Note: the PDK is modified. The flow below ran on IHP SG13G2 with a modified .lib file, in which the cells' delays, pin capacitances and power were randomly rescaled. The results are therefore not those of the original IHP SG13G2. The other PDK files (.lef, .gds, wire RC) are unchanged.

`config.mk`:
```
export PLATFORM = ihp-sg13g2
export DESIGN_NAME = hack_keyboard
export DESIGN_NICKNAME = d
export VERILOG_FILES = /design/src/rtl/hack_kbd_pkg.sv /design/src/rtl/hack_keyboard_ps2_rx.sv /design/src/rtl/hack_keyboard.sv
export SDC_FILE = /design/constraint.sdc
export NUM_CORES = 1
export LEC_CHECK = 0
export CORE_ASPECT_RATIO = 0.8
export CORE_UTILIZATION = 25
export DETAILED_ROUTE_END_ITERATION = 7
export DONT_BUFFER_PORTS = 1
export LIB_FILES = /design/modified/sg13g2_stdcell_typ_1p20V_25C.lib
export SLEW_MARGIN = 20
export SYNTH_ARGS = -nofsm -noshare
export SYNTH_HDL_FRONTEND = slang
export SYNTH_HIERARCHICAL = 1
export SYNTH_SLANG_ARGS = --single-unit
```
`constraint.sdc`:
```
create_clock -name clk -period 1.5 [get_ports clk]
set_clock_uncertainty 0.1 [all_clocks]
set_input_delay 0.3 -clock clk [delete_from_list [all_inputs] [get_ports clk]]
set_output_delay 0.3 -clock clk [all_outputs]
set_load 0.05 [all_outputs]
```
`src/rtl/hack_kbd_pkg.sv`:
```
// hack_kbd_pkg: receiver states, PS/2 prefix bytes and Hack key codes
package hack_kbd_pkg;

    typedef enum logic [1:0] {RX_IDLE, RX_DATA, RX_PARITY, RX_STOP} rx_state_t;

    localparam logic [7:0] SC_EXT   = 8'hE0;
    localparam logic [7:0] SC_BRK   = 8'hF0;
    localparam logic [7:0] SC_PAUSE = 8'hE1;

    // Bytes following E1 that belong to the pause sequence and are swallowed
    localparam logic [2:0] PAUSE_TAIL = 3'd7;

    localparam logic [15:0] KEY_NONE      = 16'd0;
    localparam logic [15:0] KEY_SPACE     = 16'd32;
    localparam logic [15:0] KEY_ENTER     = 16'd128;
    localparam logic [15:0] KEY_BACKSPACE = 16'd129;
    localparam logic [15:0] KEY_LEFT      = 16'd130;
    localparam logic [15:0] KEY_UP        = 16'd131;
    localparam logic [15:0] KEY_RIGHT     = 16'd132;
    localparam logic [15:0] KEY_DOWN      = 16'd133;
    localparam logic [15:0] KEY_HOME      = 16'd134;
    localparam logic [15:0] KEY_END       = 16'd135;
    localparam logic [15:0] KEY_PGUP      = 16'd136;
    localparam logic [15:0] KEY_PGDN      = 16'd137;
    localparam logic [15:0] KEY_INSERT    = 16'd138;
    localparam logic [15:0] KEY_DELETE    = 16'd139;
    localparam logic [15:0] KEY_ESC       = 16'd140;
    localparam logic [15:0] KEY_F1        = 16'd141;
    localparam logic [15:0] KEY_F2        = 16'd142;
    localparam logic [15:0] KEY_F3        = 16'd143;
    localparam logic [15:0] KEY_F4        = 16'd144;
    localparam logic [15:0] KEY_F5        = 16'd145;
    localparam logic [15:0] KEY_F6        = 16'd146;
    localparam logic [15:0] KEY_F7        = 16'd147;
    localparam logic [15:0] KEY_F8        = 16'd148;
    localparam logic [15:0] KEY_F9        = 16'd149;
    localparam logic [15:0] KEY_F10       = 16'd150;
    localparam logic [15:0] KEY_F11       = 16'd151;
    localparam logic [15:0] KEY_F12       = 16'd152;

endpackage

```
`src/rtl/hack_keyboard_ps2_rx.sv`:
```
// ps2_rx: PS/2 frame receiver with synchronizer, edge detect, parity check and timeout
module ps2_rx
    import hack_kbd_pkg::*;
#(
    parameter int TIMEOUT_CYCLES = 5040
) (
    input  logic       clk,
    input  logic       reset,
    input  logic       ps2_clk,
    input  logic       ps2_data,
    output logic [7:0] rx_byte,
    output logic       rx_valid,
    output logic       rx_err
);
    localparam int TW = $clog2(TIMEOUT_CYCLES + 1);

    logic [1:0]    clk_sync, data_sync;
    logic          sync_prev, sync_cur, bit_in, fall, timeout;
    rx_state_t     state, state_next;
    logic [2:0]    bit_cnt;
    logic [7:0]    shift;
    logic          parity, valid_next, err_next;
    logic [TW-1:0] idle_cnt;

    assign sync_cur = clk_sync[1];
    assign bit_in   = data_sync[1];
    assign fall     = sync_prev & ~sync_cur;
    assign timeout  = (state != RX_IDLE) & ~fall & (idle_cnt == TW'(TIMEOUT_CYCLES - 1));

    always_ff @(posedge clk) begin
        if (reset)
            state <= RX_IDLE;
        else
            state <= state_next;
    end

    always_comb begin
        state_next = state;
        valid_next = 1'b0;
        err_next   = 1'b0;
        if (timeout) begin
            state_next = RX_IDLE;
            err_next   = 1'b1;
        end else if (fall) begin
            case (state)
                RX_IDLE: begin
                    state_next = bit_in ? RX_IDLE : RX_DATA;
                    err_next   = bit_in;
                end
                RX_DATA:   state_next = (bit_cnt == 3'd7) ? RX_PARITY : RX_DATA;
                RX_PARITY: state_next = RX_STOP;
                RX_STOP: begin
                    state_next = RX_IDLE;
                    valid_next = bit_in & (^{shift, parity});
                    err_next   = ~(bit_in & (^{shift, parity}));
                end
                default:   state_next = RX_IDLE;
            endcase
        end
    end

    always_ff @(posedge clk) begin
        if (reset) begin
            clk_sync  <= 2'b11;
            data_sync <= 2'b11;
            sync_prev <= 1'b1;
            bit_cnt   <= '0;
            shift     <= '0;
            parity    <= 1'b0;
            idle_cnt  <= '0;
            rx_byte   <= '0;
            rx_valid  <= 1'b0;
            rx_err    <= 1'b0;
        end else begin
            clk_sync  <= {clk_sync[0], ps2_clk};
            data_sync <= {data_sync[0], ps2_data};
            sync_prev <= sync_cur;
            rx_valid  <= valid_next;
            rx_err    <= err_next;
            idle_cnt  <= (state == RX_IDLE || fall || timeout) ? '0 : idle_cnt + 1'b1;
            if (fall && state == RX_IDLE)
                bit_cnt <= '0;
            if (fall && state == RX_DATA) begin
                shift   <= {bit_in, shift[7:1]};
                bit_cnt <= bit_cnt + 3'd1;
            end
            if (fall && state == RX_PARITY)
                parity <= bit_in;
            if (valid_next)
                rx_byte <= shift;
        end
    end
endmodule

```
`src/rtl/hack_keyboard.sv`:
```
// hack_keyboard: PS/2 scan set 2 decoder producing the Hack keyboard register
module hack_keyboard
    import hack_kbd_pkg::*;
#(
    parameter int TIMEOUT_CYCLES = 5040
) (
    input  logic        clk,
    input  logic        reset,
    input  logic        ps2_clk,
    input  logic        ps2_data,
    output logic [15:0] key_code,
    output logic        code_valid,
    output logic        frame_err
);
    logic [7:0]  rx_byte;
    logic        ext, brk;
    logic [2:0]  pause_cnt;
    logic [15:0] hack;

    ps2_rx #(.TIMEOUT_CYCLES(TIMEOUT_CYCLES)) u_rx (
        .clk      (clk),
        .reset    (reset),
        .ps2_clk  (ps2_clk),
        .ps2_data (ps2_data),
        .rx_byte  (rx_byte),
        .rx_valid (code_valid),
        .rx_err   (frame_err)
    );

    // Extended codes live in the upper half of the 9-bit selector
    always_comb begin
        hack = KEY_NONE;
        case ({ext, rx_byte})
            9'h01C: hack = 16'd65;
            9'h032: hack = 16'd66;
            9'h021: hack = 16'd67;
            9'h023: hack = 16'd68;
            9'h024: hack = 16'd69;
            9'h02B: hack = 16'd70;
            9'h034: hack = 16'd71;
            9'h033: hack = 16'd72;
            9'h043: hack = 16'd73;
            9'h03B: hack = 16'd74;
            9'h042: hack = 16'd75;
            9'h04B: hack = 16'd76;
            9'h03A: hack = 16'd77;
            9'h031: hack = 16'd78;
            9'h044: hack = 16'd79;
            9'h04D: hack = 16'd80;
            9'h015: hack = 16'd81;
            9'h02D: hack = 16'd82;
            9'h01B: hack = 16'd83;
            9'h02C: hack = 16'd84;
            9'h03C: hack = 16'd85;
            9'h02A: hack = 16'd86;
            9'h01D: hack = 16'd87;
            9'h022: hack = 16'd88;
            9'h035: hack = 16'd89;
            9'h01A: hack = 16'd90;
            9'h045: hack = 16'd48;
            9'h016: hack = 16'd49;
            9'h01E: hack = 16'd50;
            9'h026: hack = 16'd51;
            9'h025: hack = 16'd52;
            9'h02E: hack = 16'd53;
            9'h036: hack = 16'd54;
            9'h03D: hack = 16'd55;
            9'h03E: hack = 16'd56;
            9'h046: hack = 16'd57;
            9'h029: hack = KEY_SPACE;
            9'h05A: hack = KEY_ENTER;
            9'h066: hack = KEY_BACKSPACE;
            9'h076: hack = KEY_ESC;
            9'h005: hack = KEY_F1;
            9'h006: hack = KEY_F2;
            9'h004: hack = KEY_F3;
            9'h00C: hack = KEY_F4;
            9'h003: hack = KEY_F5;
            9'h00B: hack = KEY_F6;
            9'h083: hack = KEY_F7;
            9'h00A: hack = KEY_F8;
            9'h001: hack = KEY_F9;
            9'h009: hack = KEY_F10;
            9'h078: hack = KEY_F11;
            9'h007: hack = KEY_F12;
            9'h16B: hack = KEY_LEFT;
            9'h175: hack = KEY_UP;
            9'h174: hack = KEY_RIGHT;
            9'h172: hack = KEY_DOWN;
            9'h16C: hack = KEY_HOME;
            9'h169: hack = KEY_END;
            9'h17D: hack = KEY_PGUP;
            9'h17A: hack = KEY_PGDN;
            9'h170: hack = KEY_INSERT;
            9'h171: hack = KEY_DELETE;
            default: hack = KEY_NONE;
        endcase
    end

    always_ff @(posedge clk) begin
        if (reset) begin
            key_code  <= KEY_NONE;
            ext       <= 1'b0;
            brk       <= 1'b0;
            pause_cnt <= '0;
        end else if (code_valid) begin
            if (pause_cnt != 3'd0)
                pause_cnt <= pause_cnt - 3'd1;
            else if (rx_byte == SC_PAUSE) begin
                pause_cnt <= PAUSE_TAIL;
                ext       <= 1'b0;
                brk       <= 1'b0;
            end else if (rx_byte == SC_EXT)
                ext <= 1'b1;
            else if (rx_byte == SC_BRK)
                brk <= 1'b1;
            else begin
                ext <= 1'b0;
                brk <= 1'b0;
                if (hack != KEY_NONE)
                    key_code <= brk ? ((hack == key_code) ? KEY_NONE : key_code) : hack;
            end
        end
    end
endmodule

```
`ihp-sg13g2_excerpts/config.mk`:
```
# Excerpt of ihp-sg13g2/config.mk
# A value set with ?= is a default, which the design's own settings replace.
export DONT_USE_CELLS += \
sg13g2_lgcp_1 \
sg13g2_sighold \
sg13g2_slgcp_1 \
sg13g2_dfrbp_2
export IO_PLACER_V ?= Metal2
export IO_PLACER_H ?= Metal3
export CORE_MARGIN ?= 17.5
export PLACE_DENSITY ?= 0.65
export MIN_ROUTING_LAYER    ?= Metal2
export MAX_ROUTING_LAYER    ?= Metal5
```
`ihp-sg13g2_excerpts/tech.lef`:
```
# Excerpt of ihp-sg13g2/lef/sg13g2_tech.lef
LAYER Metal1
  TYPE ROUTING ;
  DIRECTION HORIZONTAL ;
  PITCH 0.42 ;
  WIDTH 0.16 ;
END Metal1
LAYER Metal2
  TYPE ROUTING ;
  DIRECTION VERTICAL ;
  PITCH 0.48 ;
  WIDTH 0.20 ;
END Metal2
LAYER Metal3
  TYPE ROUTING ;
  DIRECTION HORIZONTAL ;
  PITCH 0.42 ;
  WIDTH 0.20 ;
END Metal3
LAYER Metal4
  TYPE ROUTING ;
  DIRECTION VERTICAL ;
  PITCH 0.48 ;
  WIDTH 0.20 ;
END Metal4
LAYER Metal5
  TYPE ROUTING ;
  DIRECTION HORIZONTAL ;
  PITCH 0.42 ;
  WIDTH 0.20 ;
END Metal5
# Excerpt of ihp-sg13g2/lef/sg13g2_stdcell.lef
SITE CoreSite
  CLASS CORE ;
  SIZE 0.48 BY 3.78 ;
END CoreSite
```
`ihp-sg13g2_excerpts/setRC.tcl`:
```
# Excerpt of ihp-sg13g2/setRC.tcl
# Resistance in kohm and capacitance in pF, per um of wire. Final timing uses extracted values instead.
set_layer_rc -layer Metal2 -resistance 2.53519E-03 -capacitance 1.69121E-04
set_layer_rc -layer Metal3 -resistance 1.54329E-03 -capacitance 1.82832E-04
set_layer_rc -layer Metal4 -resistance 6.31424E-04 -capacitance 1.66454E-04
set_layer_rc -layer Metal5 -resistance 6.84051E-04 -capacitance 8.57431E-05
set_wire_rc -signal -resistance 2.07259E-03 -capacitance 1.73072E-04
set_wire_rc -clock -resistance 2.48603E-03 -capacitance 1.44812E-04
```
`ihp-sg13g2_excerpts/modified/cells.lib`:
```
/* Modified .lib (not the original IHP SG13G2 values) */
/* Excerpt of the modified library that the flow read. It holds, for a selection of cell families,
   the type with the most instances after synthesis of run 1. It also covers part of the worst setup
   path after layout of run 1. Delay tables are given for some arcs of that path, cut to the rows
   and columns near its slews and loads. Where several tables fit an arc's edges, the slowest sets
   its delay; tables that set no delay on this path are left out. Further tables are examples, with
   their first few index points only. Everything else is left out. */
/* /design/modified/sg13g2_stdcell_typ_1p20V_25C.lib (modified) */
library (sg13g2_stdcell_typ_1p20V_25C) {
  delay_model : table_lookup;
  capacitive_load_unit (1,pf);
  leakage_power_unit : "1pW";
  time_unit : "1ns";
  voltage_unit : "1V";
  input_threshold_pct_fall : 50;
  input_threshold_pct_rise : 50;
  nom_voltage : 1.2;
  output_threshold_pct_fall : 50;
  output_threshold_pct_rise : 50;
  slew_lower_threshold_pct_fall : 20;
  slew_lower_threshold_pct_rise : 20;
  slew_upper_threshold_pct_fall : 80;
  slew_upper_threshold_pct_rise : 80;
  power_lut_template (POWER_7x7ds1) {
    variable_1 : input_transition_time;
    variable_2 : total_output_net_capacitance;
  }
  lu_table_template (TIMING_DELAY_7x7ds1) {
    variable_1 : input_net_transition;
    variable_2 : total_output_net_capacitance;
  }
  power_lut_template (passive_POWER_7x1ds1) {
    variable_1 : input_transition_time;
  }
  cell (sg13g2_a21oi_1) {
    area : 9.072;
    cell_leakage_power : 151.11;
    pin (Y) {
      direction : "output";
      function : "!((A1*A2)+B1)";
      timing () {
        related_pin : "A1";
        timing_sense : negative_unate;
        timing_type : combinational;
        cell_rise (TIMING_DELAY_7x7ds1) {
          index_1 ("0.0186, 0.0966, 0.174");
          index_2 ("0.001, 0.0234, 0.039");
          values ( \
            "0.0290843, 0.110796, 0.166616", \
            "0.0450416, 0.13092, 0.187004", \
            "0.0537767, 0.14784, 0.204637" \
          );
        }
      }
    }
    pin (A1) {
      direction : "input";
      capacitance : 0.00235086;
      rise_capacitance : 0.00232902;
      fall_capacitance : 0.0023727;
    }
    pin (A2) {
      direction : "input";
      capacitance : 0.0023786;
      rise_capacitance : 0.00241474;
      fall_capacitance : 0.00234246;
    }
    pin (B1) {
      direction : "input";
      capacitance : 0.00224507;
      rise_capacitance : 0.00230006;
      fall_capacitance : 0.00219008;
    }
  }
  cell (sg13g2_and2_1) {
    area : 9.072;
    cell_leakage_power : 173.389;
    pin (X) {
      direction : "output";
      function : "(A*B)";
    }
    pin (A) {
      direction : "input";
      capacitance : 0.00216118;
      rise_capacitance : 0.00216271;
      fall_capacitance : 0.00215963;
    }
    pin (B) {
      direction : "input";
      capacitance : 0.0021557;
      rise_capacitance : 0.00220107;
      fall_capacitance : 0.00211033;
    }
  }
  cell (sg13g2_and4_2) {
    area : 16.3296;
    pin (X) {
      direction : "output";
      function : "(A*B*C*D)";
      timing () {
        related_pin : "B";
        timing_sense : positive_unate;
        timing_type : combinational;
        cell_rise (TIMING_DELAY_7x7ds1) {
          index_1 ("0.0186, 0.0966, 0.174");
          index_2 ("0.001, 0.0468");
          values ( \
            "0.0857164, 0.140448", \
            "0.102726, 0.157422", \
            "0.117181, 0.172497" \
          );
        }
      }
    }
    pin (A) {
      direction : "input";
      capacitance : 0.00201762;
      rise_capacitance : 0.00201021;
      fall_capacitance : 0.00202504;
    }
    pin (B) {
      direction : "input";
      capacitance : 0.00211869;
      rise_capacitance : 0.00215196;
      fall_capacitance : 0.00208543;
    }
    pin (C) {
      direction : "input";
      capacitance : 0.00211683;
      rise_capacitance : 0.00215797;
      fall_capacitance : 0.00207569;
    }
    pin (D) {
      direction : "input";
      capacitance : 0.00212254;
      rise_capacitance : 0.00217167;
      fall_capacitance : 0.0020734;
    }
  }
  cell (sg13g2_buf_1) {
    area : 7.2576;
    cell_leakage_power : 143.412;
    pin (X) {
      direction : "output";
      function : "A";
    }
    pin (A) {
      direction : "input";
      capacitance : 0.00212759;
      rise_capacitance : 0.00215517;
      fall_capacitance : 0.00210001;
    }
  }
  cell (sg13g2_buf_2) {
    area : 9.072;
    pin (X) {
      direction : "output";
      function : "A";
      timing () {
        related_pin : "A";
        timing_sense : positive_unate;
        timing_type : combinational;
        cell_rise (TIMING_DELAY_7x7ds1) {
          index_1 ("0.0966, 0.174");
          index_2 ("0.001, 0.0468, 0.078");
          values ( \
            "0.0701313, 0.123542, 0.15633", \
            "0.0882998, 0.142822, 0.17566" \
          );
        }
      }
    }
    pin (A) {
      direction : "input";
      capacitance : 0.0024621;
      rise_capacitance : 0.00250322;
      fall_capacitance : 0.00242099;
    }
  }
  cell (sg13g2_dfrbpq_1) {
    area : 48.9888;
    cell_leakage_power : 510.516;
    pin (Q) {
      direction : "output";
      function : "IQ";
      timing () {
        related_pin : "CLK";
        timing_sense : non_unate;
        timing_type : rising_edge;
        cell_rise (TIMING_DELAY_7x7ds1) {
          index_1 ("0.0186, 0.0966");
          index_2 ("0.001, 0.0234, 0.039");
          values ( \
            "0.148496, 0.210478, 0.251628", \
            "0.184189, 0.246717, 0.287977" \
          );
        }
      }
    }
    pin (CLK) {
      direction : "input";
      capacitance : 0.00246502;
      rise_capacitance : 0.00264272;
      fall_capacitance : 0.00225769;
      internal_power () {
        rise_power (passive_POWER_7x1ds1) {
          index_1 ("0.0186, 0.0966, 0.174");
          values ( \
            "0.0107154, 0.0103407, 0.0103663" \
          );
        }
      }
    }
    pin (D) {
      direction : "input";
      capacitance : 0.00126346;
      rise_capacitance : 0.00125448;
      fall_capacitance : 0.00127245;
    }
    pin (RESET_B) {
      direction : "input";
      capacitance : 0.00452713;
      rise_capacitance : 0.00453597;
      fall_capacitance : 0.00451976;
    }
    ff (IQ,IQN) {
      clear : "RESET_B'";
      clocked_on : "CLK";
      next_state : "D";
    }
  }
  cell (sg13g2_inv_1) {
    area : 5.4432;
    cell_leakage_power : 95.7649;
    pin (Y) {
      direction : "output";
      function : "!(A)";
      timing () {
        related_pin : "A";
        timing_sense : negative_unate;
        timing_type : combinational;
        cell_rise (TIMING_DELAY_7x7ds1) {
          index_1 ("0.0186, 0.0966, 0.174");
          index_2 ("0.001, 0.0234, 0.039");
          values ( \
            "0.0193308, 0.0798031, 0.120449", \
            "0.0374434, 0.119736, 0.162001", \
            "0.0464917, 0.151368, 0.198563" \
          );
        }
      }
    }
    pin (A) {
      direction : "input";
      capacitance : 0.00326889;
      rise_capacitance : 0.00332789;
      fall_capacitance : 0.00320991;
    }
  }
  cell (sg13g2_mux2_1) {
    area : 18.144;
    cell_leakage_power : 431.093;
    pin (X) {
      direction : "output";
      function : "(!S*A0)+(S*A1)";
      timing () {
        related_pin : "S";
        timing_sense : negative_unate;
        timing_type : combinational;
        when : "(A0 * !A1)";
        cell_fall (TIMING_DELAY_7x7ds1) {
          index_1 ("0.0186, 0.0966");
          index_2 ("0.001, 0.0234");
          values ( \
            "0.0831642, 0.12281", \
            "0.103195, 0.142798" \
          );
        }
      }
    }
    pin (A0) {
      direction : "input";
      capacitance : 0.00286397;
      rise_capacitance : 0.0029077;
      fall_capacitance : 0.00282022;
    }
    pin (A1) {
      direction : "input";
      capacitance : 0.00297115;
      rise_capacitance : 0.00301471;
      fall_capacitance : 0.00292759;
    }
    pin (S) {
      direction : "input";
      capacitance : 0.00520182;
      rise_capacitance : 0.00524949;
      fall_capacitance : 0.00515415;
    }
  }
  cell (sg13g2_nand2_1) {
    area : 7.2576;
    cell_leakage_power : 86.9328;
    pin (Y) {
      direction : "output";
      function : "!(A*B)";
      internal_power () {
        related_pin : "B";
        rise_power (POWER_7x7ds1) {
          index_1 ("0.0186, 0.0966, 0.174");
          index_2 ("0.001, 0.0234, 0.039");
          values ( \
            "0.00184142, 0.0019807, 0.0019574", \
            "0.00169741, 0.0018522, 0.0018571", \
            "0.00180724, 0.00179398, 0.00182901" \
          );
        }
      }
    }
    pin (A) {
      direction : "input";
      capacitance : 0.00300137;
      rise_capacitance : 0.00304475;
      fall_capacitance : 0.00295799;
    }
    pin (B) {
      direction : "input";
      capacitance : 0.00309724;
      rise_capacitance : 0.00321987;
      fall_capacitance : 0.00297461;
    }
  }
  cell (sg13g2_nand4_1) {
    area : 10.8864;
    pin (Y) {
      direction : "output";
      function : "!(A*B*C*D)";
      timing () {
        related_pin : "D";
        timing_sense : negative_unate;
        timing_type : combinational;
        cell_rise (TIMING_DELAY_7x7ds1) {
          index_1 ("0.0186, 0.0966");
          index_2 ("0.001, 0.0234");
          values ( \
            "0.0239238, 0.0700812", \
            "0.0473049, 0.10077" \
          );
        }
      }
    }
    pin (A) {
      direction : "input";
      capacitance : 0.00298587;
      rise_capacitance : 0.00301857;
      fall_capacitance : 0.00295316;
    }
    pin (B) {
      direction : "input";
      capacitance : 0.00313075;
      rise_capacitance : 0.00323126;
      fall_capacitance : 0.00303024;
    }
    pin (C) {
      direction : "input";
      capacitance : 0.00315023;
      rise_capacitance : 0.00326396;
      fall_capacitance : 0.00303651;
    }
    pin (D) {
      direction : "input";
      capacitance : 0.00311931;
      rise_capacitance : 0.00324612;
      fall_capacitance : 0.00299252;
    }
  }
  cell (sg13g2_nor2_1) {
    area : 7.2576;
    cell_leakage_power : 97.8497;
    pin (Y) {
      direction : "output";
      function : "!(A+B)";
      internal_power () {
        related_pin : "B";
        rise_power (POWER_7x7ds1) {
          index_1 ("0.0186, 0.0966, 0.174");
          index_2 ("0.001, 0.0234, 0.039");
          values ( \
            "0.00214703, 0.00254861, 0.00255102", \
            "0.00206685, 0.00230515, 0.00233929", \
            "0.00221496, 0.00228389, 0.00230219" \
          );
        }
      }
    }
    pin (A) {
      direction : "input";
      capacitance : 0.00276702;
      rise_capacitance : 0.00274108;
      fall_capacitance : 0.00279295;
    }
    pin (B) {
      direction : "input";
      capacitance : 0.00265634;
      rise_capacitance : 0.00272342;
      fall_capacitance : 0.00258926;
    }
  }
  cell (sg13g2_nor3_2) {
    area : 16.3296;
    pin (Y) {
      direction : "output";
      function : "!(A+B+C)";
      timing () {
        related_pin : "C";
        timing_sense : negative_unate;
        timing_type : combinational;
        cell_fall (TIMING_DELAY_7x7ds1) {
          index_1 ("0.0186, 0.0966");
          index_2 ("0.001, 0.0468");
          values ( \
            "0.0170943, 0.0585303", \
            "0.0338446, 0.0947396" \
          );
        }
      }
    }
    pin (A) {
      direction : "input";
      capacitance : 0.00524132;
      rise_capacitance : 0.00518146;
      fall_capacitance : 0.00530118;
    }
    pin (B) {
      direction : "input";
      capacitance : 0.00523414;
      rise_capacitance : 0.00523264;
      fall_capacitance : 0.00523563;
    }
    pin (C) {
      direction : "input";
      capacitance : 0.00507038;
      rise_capacitance : 0.00522627;
      fall_capacitance : 0.00491449;
    }
  }
  cell (sg13g2_o21ai_1) {
    area : 9.072;
    cell_leakage_power : 111.443;
    pin (Y) {
      direction : "output";
      function : "!((A1+A2)*B1)";
      timing () {
        related_pin : "A1";
        timing_sense : negative_unate;
        timing_type : combinational;
        cell_fall (TIMING_DELAY_7x7ds1) {
          index_1 ("0.0186, 0.0966");
          index_2 ("0.001, 0.0234, 0.039");
          values ( \
            "0.0301228, 0.0918996, 0.133962", \
            "0.0475879, 0.114761, 0.157128" \
          );
        }
      }
    }
    pin (A1) {
      direction : "input";
      capacitance : 0.00306811;
      rise_capacitance : 0.0031524;
      fall_capacitance : 0.00298382;
    }
    pin (A2) {
      direction : "input";
      capacitance : 0.00303995;
      rise_capacitance : 0.00321006;
      fall_capacitance : 0.00286983;
    }
    pin (B1) {
      direction : "input";
      capacitance : 0.00292076;
      rise_capacitance : 0.00300265;
      fall_capacitance : 0.00283887;
    }
  }
  cell (sg13g2_or2_1) {
    area : 9.072;
    cell_leakage_power : 122.938;
    pin (X) {
      direction : "output";
      function : "(A+B)";
    }
    pin (A) {
      direction : "input";
      capacitance : 0.00244406;
      rise_capacitance : 0.00243471;
      fall_capacitance : 0.00245341;
    }
    pin (B) {
      direction : "input";
      capacitance : 0.00227415;
      rise_capacitance : 0.00232547;
      fall_capacitance : 0.00222282;
    }
  }
  cell (sg13g2_or4_1) {
    area : 14.5152;
    pin (X) {
      direction : "output";
      function : "(A+B+C+D)";
      timing () {
        related_pin : "D";
        timing_sense : positive_unate;
        timing_type : combinational;
        cell_fall (TIMING_DELAY_7x7ds1) {
          index_1 ("0.0186, 0.0966, 0.174");
          index_2 ("0.001, 0.0234");
          values ( \
            "0.116795, 0.188774", \
            "0.138258, 0.210531", \
            "0.158155, 0.230759" \
          );
        }
      }
    }
    pin (A) {
      direction : "input";
      capacitance : 0.00256197;
      rise_capacitance : 0.00257501;
      fall_capacitance : 0.00254893;
    }
    pin (B) {
      direction : "input";
      capacitance : 0.00247218;
      rise_capacitance : 0.00250693;
      fall_capacitance : 0.00243744;
    }
    pin (C) {
      direction : "input";
      capacitance : 0.00243975;
      rise_capacitance : 0.00249022;
      fall_capacitance : 0.00238929;
    }
    pin (D) {
      direction : "input";
      capacitance : 0.00235847;
      rise_capacitance : 0.0024617;
      fall_capacitance : 0.00225523;
    }
  }
  cell (sg13g2_tiehi) {
    area : 7.2576;
    cell_leakage_power : 66.776;
    pin (L_HI) {
      direction : "output";
      function : "1";
    }
  }
  cell (sg13g2_xnor2_1) {
    area : 14.5152;
    cell_leakage_power : 319.418;
    pin (Y) {
      direction : "output";
      function : "!(A^B)";
      timing () {
        related_pin : "A";
        timing_sense : positive_unate;
        timing_type : combinational;
        when : "B";
        cell_rise (TIMING_DELAY_7x7ds1) {
          index_1 ("0.0186, 0.0966, 0.174");
          index_2 ("0.001, 0.0234");
          values ( \
            "0.0597983, 0.11554", \
            "0.0852062, 0.141756", \
            "0.102586, 0.160047" \
          );
        }
      }
    }
    pin (A) {
      direction : "input";
      capacitance : 0.00590288;
      rise_capacitance : 0.00593773;
      fall_capacitance : 0.00586803;
    }
    pin (B) {
      direction : "input";
      capacitance : 0.00534273;
      rise_capacitance : 0.00536509;
      fall_capacitance : 0.00532036;
    }
  }
}
```
The following results are with the modified .lib, not the original.
---- Yosys cells after proc, flatten, opt, wreduce, memory -nomap -nowiden ----
Cells that the tools add are included.
operators by class
  add/subtract/negate cells ............... 3
  equality and inequality tests ........... 74
  multiplexer cells ....................... 22
  bitwise gates (word level) .............. 11
  reductions and logical operators ........ 18
operator list
  cell                                                             number
  8-bit case mux with 62 select lines                              1
  9-bit by 6-bit == test with 1-bit output, second input constant  23
  9-bit by 7-bit == test with 1-bit output, second input constant  11
  9-bit == test, second input constant                             10
  9-bit by 5-bit == test with 1-bit output, second input constant  7
  9-bit by 3-bit == test with 1-bit output, second input constant  4
  9-bit by 4-bit == test with 1-bit output, second input constant  4
  16-bit 2-to-1 mux                                                2
  8-bit == test, second input constant                             3
  16-bit == test                                                   1
  16-bit nonzero test                                              1
  13-bit by 1-bit adder with 13-bit output, second input constant  1
  13-bit == test, second input constant                            1
  1-bit 2-to-1 mux                                                 12
  3-bit 2-to-1 mux                                                 4
  9-bit by 1-bit == test with 1-bit output, second input constant  1
  9-bit by 2-bit == test with 1-bit output, second input constant  1
  9-bit by 8-bit == test with 1-bit output, second input constant  1
  9-bit parity                                                     1
  2-bit case mux with 4 select lines                               1
  1-bit NOT                                                        7
  7-bit AND reduction                                              1
  3-bit AND reduction                                              2
  2-bit nonzero test                                               3
  17 further kinds                                                 25
storage, ports and cells
  register bits after elaboration ......... 63
  word-level logic and storage cells ...... 143

---- Logic depth before layout (Yosys ltp) ----
Gate-level depths: netlist of run 1.
  word-level depth ........................ 7
  gate-level depth with buffers ........... 12
  depth with buffers taken out ............ 9

---- By module ----
The synthesis of run 1 kept the hierarchy.
by module, submodules not included
  module         instances  cells each  area an instance (um2)
  hack_keyboard  1          322         3740.6
  ps2_rx         1          207         3728.6

---- Least setup slack after synthesis of run 1 ----
Ideal clock, no wire load.
  path type ............................... reg-to-reg
  start ................................... register u_rx.rx_byte[0]
  end ..................................... register key_code[0]
  arrival ................................. 1058 ps
  slack ................................... 231 ps
  cell stages (with the launch flop) ...... 12
  path buffers ............................ 3
  clock period less this slack ............ 1269 ps
  path through ............................ dfrbpq_1 buf_2 buf_2 nor2_1 a21o_1 or3_1 nor3_1 xnor2_1 nor4_2 and4_1 buf_8 o21ai_1
on the way
  longest elaborated chain between the ends .. 5
  elaborated cells on any way between the ends .. 74
  those cells by class .................... eq/ne: 67; mux: 2; bitwise: 3; reduce/logical: 2
ends and longest elaborated chain
  what                                                        RTL line                    source
  from (decl)                                                 hack_keyboard_ps2_rx.sv:11  output logic [7:0] rx_byte,
  from (signal assigned)                                      hack_keyboard_ps2_rx.sv:90  rx_byte <= shift;
  9-bit == test, or another cell as far along                 hack_keyboard.sv:33         case ({ext, rx_byte})
  8-bit case mux with 62 select lines                         hack_keyboard.sv:33
  16-bit == test                                              hack_keyboard.sv:121        key_code <= brk ? ((hack == key_code) ? KEY_NONE : key_code) : hack;
  2-bit by 1-bit inequality test with 1-bit output (no line)  n/a
  7-bit AND reduction (no line)                               n/a
  to (signal assigned)                                        hack_keyboard.sv:121
  to (decl)                                                   hack_keyboard.sv:11         output logic [15:0] key_code,
Parallel ways exist; a longest one is shown, timed or not.
A chain may end at the register's enable or synchronous reset.

---- Worst setup path in the final report of run 1 ----
  start ................................... register u_rx.rx_byte[3]
  end ..................................... register key_code[0]
The elaborated chain is that of the path after synthesis.

---- The excerpt's cells in the synthesized netlist of run 1 ----
instances and area
  cell type         number  area of all instances (um2)
  dfrbpq_1          55      2694.4
  nand2_1           53      384.7
  nor2_1            43      312.1
  o21ai_1           31      281.2
  a21oi_1           29      263.1
  xnor2_1           19      275.8
  inv_1             16      87.1
  buf_1             15      108.9
  mux2_1            13      235.9
  and2_1            13      117.9
  or2_1             12      108.9
  buf_2             10      90.7
  nand4_1           9       98.0
  or4_1             4       58.1
  tiehi             2       14.5
  nor3_2            1       16.3
  other types (21)  204     2321.7
  all cells         529     7469.2

---- Slew, load and delay along the final worst setup path of run 1 ----
Loads are pin plus wire capacitance. Wire resistance can move a delay away from a plain table lookup.
launch
  path type ............................... reg-to-reg
  clock arrival at the launching flip-flop .. 0.1234 ns
arcs
  cell type  timing arc  edges         wire delay to the input (ns)  input transition (ns)  load capacitance (pF)  arc delay (ns)  output arrival (ns)
  dfrbpq_1   CLK to Q    rise to rise  0.0000                        0.0218                 0.0311                 0.2320          0.3554
  buf_2      A to X      rise to rise  0.0001                        0.1251                 0.0400                 0.1223          0.4778
  xnor2_1    A to Y      rise to rise  0.0007                        0.0688                 0.0062                 0.0893          0.5679
  mux2_1     S to X      rise to fall  0.0001                        0.0686                 0.0034                 0.1003          0.6683
  or4_1      D to X      fall to fall  0.0000                        0.0240                 0.0188                 0.1753          0.8436
  nand4_1    D to Y      fall to rise  0.0004                        0.0793                 0.0059                 0.0535          0.8975
  nor3_2     C to Y      rise to fall  0.0000                        0.0406                 0.0130                 0.0340          0.9315
  xnor2_1    B to Y      fall to fall  0.0002                        0.0352                 0.0124                 0.1029          1.0346
  nor4_2     A to Y      fall to rise  0.0001                        0.0922                 0.0049                 0.1236          1.1583
  and4_2     B to X      rise to rise  0.0000                        0.0839                 0.0345                 0.1395          1.2978
  o21ai_1    A1 to Y     rise to fall  0.0006                        0.0577                 0.0026                 0.0434          1.3419
at the end point
  arrival ................................. 1.3419 ns
  required time ........................... 1.4156 ns
  slack ................................... 0.0737 ns

The following results are with the modified .lib, not the original.
==> results of run 1 <==
worst register-to-register path, delay by kind of cell (launching register included):
family | cells | stage delay, ns
flip-flops | 1 | 0.23
AO/OA/AOI/OAI | 1 | 0.04
XOR/XNOR | 2 | 0.19
multiplexers | 1 | 0.10
AND/OR/NAND/NOR | 5 | 0.52
buffers and inverters | 1 | 0.12
placed cells by master (no fill, tap or decap), types with 13 or more instances in the layout:
master	count
tiehi	55
nand2_1	53
dfrbpq_1	51
nor2_1	42
buf_1	40
nor3_1	31
o21ai_1	31
nor2b_1	30
a21oi_1	29
nand2b_1	24
nand3_1	19
a22oi_1	19
xnor2_1	19
inv_1	16
mux2_1	13
and2_1	13
buf_2	13
synth_stat cells:
library cell	number	share of area
nor2_2	2	0.0029
and3_1	3	0.0051
xnor2_1	19	0.037
a21o_1	7	0.012
and4_1	5	0.0097
nand2b_1	25	0.030
a21o_2	1	0.0019
tiehi	2	0.0019
buf_2	10	0.012
tielo	1	0.00097
nand4_1	9	0.013
nand3b_1	8	0.014
and2_1	13	0.016
a21oi_1	29	0.035
mux2_1	13	0.032
mux2_2	2	0.0053
inv_1	16	0.012
or4_1	4	0.0078
nand3_1	19	0.023
nor4_2	1	0.0029
o21ai_1	31	0.038
buf_1	15	0.015
nand2b_2	1	0.0019
nor2b_1	30	0.036
a221oi_1	3	0.0058
nor4_1	15	0.022
nand2_1	53	0.051
or3_1	4	0.0068
xor2_1	10	0.019
a22oi_1	19	0.028
or2_1	12	0.015
nor3_2	1	0.0022
buf_8	12	0.038
nor3_1	34	0.041
buf_4	2	0.0039
dfrbpq_1	55	0.36
nor2_1	43	0.042
what timing repair did:
item	in CTS	in global routing
setup buffers	0	5
endpoints found under the setup margin	0	8
resized for setup	0	23
sequential cells by signal, summed over array words and instances (netlist names):
name	flops
brk	1
u_rx/rx_err	1
ext	1
u_rx/state	2
u_rx/parity	1
key_code	8
u_rx/clk_sync	2
u_rx/shift	8
u_rx/data_sync	2
u_rx/idle_cnt	13
u_rx/bit_cnt	3
pause_cnt	3
u_rx/rx_valid	1
u_rx/rx_byte	8
u_rx/sync_prev	1
power by group through the flow:
stage	combinational (mW)	clock (mW)	sequential (mW)
6_report	0.0514	0.806	1.93
5_1_grt	0.0580	0.877	1.93
4_1_cts	0.0488	0.828	1.93
3_5_place_dp	0.0486	0	1.94
3_3_place_gp	0.0484	0	1.94
2_1_floorplan	0.0603	0	1.94
kinds of logic (layout without fill, tap and decap cells):
family                 Yosys count  count (layout)
other                            3              63
flip-flops                      55              55
multiplexers                    15              15
XOR/XNOR                        29              29
AO/OA/AOI/OAI                   90              90
buffers and inverters           55              79
AND/OR/NAND/NOR                282             282
cell type report:
type / instances / area, sq um / share of cell area
inverter: 16 / 87.09 / 0.01069
multi-input combinational: 416 / 4257 / 0.5225
tie: 63 / 457.2 / 0.05612
clock buffer: 10 / 221.4 / 0.02717
timing repair buffer: 53 / 422.8 / 0.05189
sequential: 55 / 2702 / 0.3316
final timing paths:
kind,end,startpoint,slack [ns],cells after the start
worst min-delay path,pause_cnt[2],reset,0.12,1
worst min register to register,u_rx/clk_sync[1],u_rx/clk_sync[0],0.16,1
worst max-delay path,key_code[0],u_rx/rx_byte[3],0.07,10
worst max register to register,key_code[0],u_rx/rx_byte[3],0.07,10
metrics by stage:
step	cells	setup slack, ns	setup TNS, ns	instance area (sq um)
2_1_floorplan	589	0.2310	0	7905
3_3_place_gp	598	0.05080	0	7771
3_5_place_dp	598	0.03135	0	7771
4_1_cts	608	0.01949	0	7992
5_1_grt	613	-0.005138	-0.01300	8147
6_report	613	0.07370	0	8147
metal layers:
| metal | track usage | up-vias | routed length, um |
|---|---|---|---|
| Metal1 | - | 1966 | - |
| Metal5 | 0 | - | 84 |
| Metal3 | 0.07895 | 159 | 6744 |
| Metal2 | 0.09777 | 1649 | 6587 |
| Metal4 | 0.0004007 | 14 | 885 |
==> impl_metrics.tcl, run 1 <==
set metrics [dict create \
    outcome "finished clean" \
    p_int_mw 2.391 \
    max_freq_ghz 0.7011 \
    power_density_nw_per_um2 341.9 \
    swShare 0.1411 \
    ys_seq_area_frac 0.3607 \
    crit_path_end_kind "flop" \
    via_count 3788 \
    htreeDepth 3 \
    num_rows 40 \
    fin_crit_sh 0.9509 \
    drc 0 \
    ys_ff_latch 55 \
    synth-xor-area-share 0.05636 \
    cp_max_fo 8 \
    cts_sinks 55 \
    p_sw_mw 0.3930 \
    drive_above_1_share 0.07993 \
    synth_compound_area_frac 0.1201 \
    cts_hold_buf 0 \
    grt_overflow_total 0 \
    path_class "flop to flop" \
    synth_area_per_cell_sq_um 14.12 \
    totalPowerFinal_mw 2.785 \
    die_w_um 228.3 \
    pwr-share-comb 0.018 \
    setup_violations 0 \
    detail-route-antenna-nets 0 \
    first_pass_iters 4 \
    p_seq_frac 0.692 \
    relSlewSlack 0.8688 \
    drv_slew 0 \
    pwr-share-clk 0.289 \
    initial_core_util 0.2560 \
    worstMarginPinSlew_ns 0.3290 \
    wirelength_mm 14.30 \
    io_buffers 0 \
    nets 618 \
    final_hold_viol_count 0 \
    yosysUniqueCellTypes 37 \
    worstPathCellList "buf_2 -> xnor2_1 -> mux2_1 -> or4_1 -> nand4_1 -> nor3_2 -> xnor2_1 -> nor4_2 -> and4_2 -> o21ai_1" \
    die-area_sq_um 43280 \
    grt_max_degree 43 \
    critPathTopFamily "simple AND/OR/NAND/NOR gates" \
    place_congestion 0.5044 \
    crit_path_top_delay_cell "dfrbpq_1" \
    critical_path_required_ns 1.42 \
    period_minus_slack_ns 1.426 \
    crit_buf_inv 1 \
    synthMuxAreaShare 0.03692 \
    fanout_violations 0 \
    arrival_ns 1.34 \
    postSynthCellCount 529 \
    core_sq_um 29180 \
    synth_area_sq_um 7470 \
    antenna_cells 0 \
    clk_pin_slew_ns 0.03 \
    groute.usage.overall 0.04393 \
    hpwlAfterDp_mm 10.96 \
    yosysWarningCount 4 \
    taps 0 \
    synth_comb_area_leader "simple AND/OR/NAND/NOR gates" \
    avgViaCountPerCell 6.179 \
    cts_buffers 9 \
    ios 22 \
    cap_violations 0 \
    leakage_nw 1537 \
    hold_class "input port to flop" \
    cts-root-buf "buf_8" \
    cts_tree "built" \
    grt_pass1_wl_mm 22.69 \
    peakVddDrop_mv 5.082 \
    worstSkewPairLatency_ns 0.13 \
    clockBufferDepth 2 \
    die_h_um 189.6 \
    syn_to_final_growth_pct 9.060 \
    worstSetupStartpointType "flop" \
    drt_iter0_drc 233 \
    grt_pass1_vias 3722 \
    critPathMaxStageDelay_ns 0.23 \
    fillers 2025 \
    utilization 0.2792 \
    synth-simple-area-share 0.3428 \
    wl_per_cell_um 23.33 \
    whs_ns 0.1204 \
    antenna_found_initial 0 \
    crit_path_frequent_cell "xnor2_1" \
]
Power figures use the tool's default switching activity.
==> run 2: changes to the inputs <==
--- a/config.mk
+++ b/config.mk
@@ -10,6 +10,7 @@
 export DETAILED_ROUTE_END_ITERATION = 7
 export DONT_BUFFER_PORTS = 1
 export LIB_FILES = /design/modified/sg13g2_stdcell_typ_1p20V_25C.lib
+export SETUP_SLACK_MARGIN = 0.15
 export SLEW_MARGIN = 20
 export SYNTH_ARGS = -nofsm -noshare
 export SYNTH_HDL_FRONTEND = slang
The following results are with the modified .lib, not the original.
==> run 2 against run 1 <==
- sequential share of layout area fell by 2.4 points
- critical path type unchanged
- via count rose by 9.1%
- highest routed layer unchanged
- count of clock-buffer cells in the layout did not move
- flip-flop and latch count did not move
- cell area rose by 8.1%
- critical path depth rose by 1
==> impl_metrics.tcl, run 2 (synthesis results as in run 1) <==
set metrics [dict create \
    outcome "finished clean" \
    num_rows 40 \
    worstMarginPinSlew_ns 0.3582 \
    hold_end "pause_cnt[2]" \
    clk_pin_slew_ns 0.03 \
    crit_path_end_kind "flop" \
    crit_path_top_delay_cell "dfrbpq_2" \
    cap_violations 0 \
    most-common-layout-cells "78 x buf_1, 55 x tiehi, 49 x nand2_1" \
    final_hold_viol_count 0 \
    core_sq_um 29180 \
    groute.usage.overall 0.04623 \
    rsz0062_at_grt "true" \
    min_from "reset" \
    grt_overflow_total 0 \
    worstSkewPairLatency_ns 0.13 \
    io_buffers 0 \
    antenna_cells 0 \
    hpwlAfterDp_mm 10.96 \
    ios 22 \
    peakVddDrop_mv 5.939 \
    syn_to_final_growth_pct 17.88 \
    nets 669 \
    reg2reg_to "key_code[3]" \
    grt_pass1_wl_mm 23.72 \
    worstPathCellList "buf_1 -> nand2b_1 -> nor3_2 -> a221oi_1 -> buf_2 -> inv_2 -> or4_1 -> xor2_1 -> nor4_2 -> and4_2 -> o21ai_1" \
    power_density_nw_per_um2 315.9 \
    die_h_um 189.6 \
    clockBufferDepth 2 \
    drc 0 \
    cts_tree "built" \
    swShare 0.1396 \
    r2r_start "u_rx/rx_byte[3]" \
    pwr-share-clk 0.288 \
    first_pass_iters 4 \
    whs_ns 0.1220 \
    wl_per_cell_um 23.52 \
    critical_path_required_ns 1.42 \
    setup_violations 0 \
    fin_setup_tns_ns 0 \
    crit_buf_inv 3 \
    htreeDepth 3 \
    antenna_found_initial 0 \
    drt_iter0_drc 282 \
    path_class "flop to flop" \
    top_register "u_rx/idle_cnt" \
    critPathMaxStageDelay_ns 0.20 \
    relSlewSlack 0.8571 \
    r2r_slack_ns 0.10 \
    grt_pass1_vias 3858 \
    cts-root-buf "buf_8" \
    place_congestion 0.5044 \
    cts_buffers 9 \
    period_minus_slack_ns 1.399 \
    p_int_mw 2.392 \
    fillers 1988 \
    worstSetupStartpointType "flop" \
    fin_crit_sh 0.9326 \
    avgViaCountPerCell 6.221 \
    reg2reg_depth 11 \
    arrival_ns 1.32 \
    p_seq_frac 0.693 \
    largest_reg_flops 13 \
    grt_max_degree 43 \
    hold_class "input port to flop" \
    leakage_nw 1503 \
    die-area_sq_um 43280 \
    drv_slew 0 \
    fanout_violations 0 \
    drive_above_1_share 0.1461 \
    final_common_cell "buf_1" \
    wirelength_mm 15.62 \
    taps 0 \
    holdPathStages 1 \
    detail-route-antenna-nets 0 \
    critPathTopFamily "simple AND/OR/NAND/NOR gates" \
    initial_core_util 0.2560 \
    cts_sinks 55 \
    p_sw_mw 0.3883 \
    die_w_um 228.3 \
    pwr-share-comb 0.019 \
    max_freq_ghz 0.7149 \
    via_count 4131 \
    multiInputGateArea_sq_um 4394 \
    ff_latch_area_sq_um 2711 \
    cp_max_fo 7 \
]
run 2: final cells by class:
cell class	instances	share of cell area
Clock buffer	10	0.02514
Inverter	16	0.01072
Multi-Input combinational cell	416	0.4991
Sequential cell	55	0.3079
Tie cell	63	0.05193
Timing Repair Buffer	104	0.1053
run 2: routing by layer:
| layer | share of wire | track usage | vias to the layer above | routed length (um) |
|---|---|---|---|---|
| Metal2 | 0.46 | 0.1021 | 1843 | 7251 |
| Metal4 | 0.078 | 0.005109 | 11 | 1216 |
| Metal1 | - | - | 2072 | - |
| Metal5 | 0.0041 | 0 | - | 64 |
| Metal3 | 0.45 | 0.07999 | 205 | 7086 |
run 2: metrics by stage:
step                  util  total power [mW]  area, sq um  cells  worst slack [ns]
finish              0.3018             2.781         8805    664            0.1012
global route        0.3018             2.864         8805    664           0.04296
CTS                 0.2859             2.805         8341    634            0.1501
detailed placement  0.2664             1.990         7771    598           0.03135
global placement    0.2664             1.989         7771    598           0.05080
floorplan                -             2.000         7905    589            0.2310
run 2: worst register-to-register path: stages, from the launching register on:
cell and delay (ns):
dfrbpq_2 0.20, buf_1 0.06, nand2b_1 0.10, nor3_2 0.06, a221oi_1 0.08, buf_2 0.08, inv_2 0.03, or4_1 0.18
xor2_1 0.10, nor4_2 0.10, and4_2 0.15, o21ai_1 0.04
run 2: power by group through the flow:
stage	registers, mW	clock network [mW]	logic, mW
after floorplan	1.94	0	0.0603
after global placement	1.94	0	0.0484
after detailed placement	1.94	0	0.0486
after CTS	1.93	0.829	0.0493
after global routing	1.93	0.878	0.0583
final	1.93	0.801	0.0518
run 2: repair_timing:
item,in CTS,in global routing
gates resized for setup,32,49
pin swaps,10,22
setup buffers,26,30
setup endpoints to repair,8,8
hold buffers,0,0
hold endpoints to repair,0,0
run 2: worst max-delay path by stage:
stage	from	to	slack, ns	cells after the start
after detailed placement	u_rx/rx_byte[2]	key_code[0]	0.03	10
after global placement	u_rx/rx_byte[2]	key_code[1]	0.05	10
after floorplan	u_rx/rx_byte[0]	key_code[0]	0.23	11
final	u_rx/rx_byte[3]	key_code[3]	0.10	11
after CTS	u_rx/rx_byte[3]	key_code[0]	0.15	10
after global routing	u_rx/rx_byte[3]	key_code[7]	0.04	11
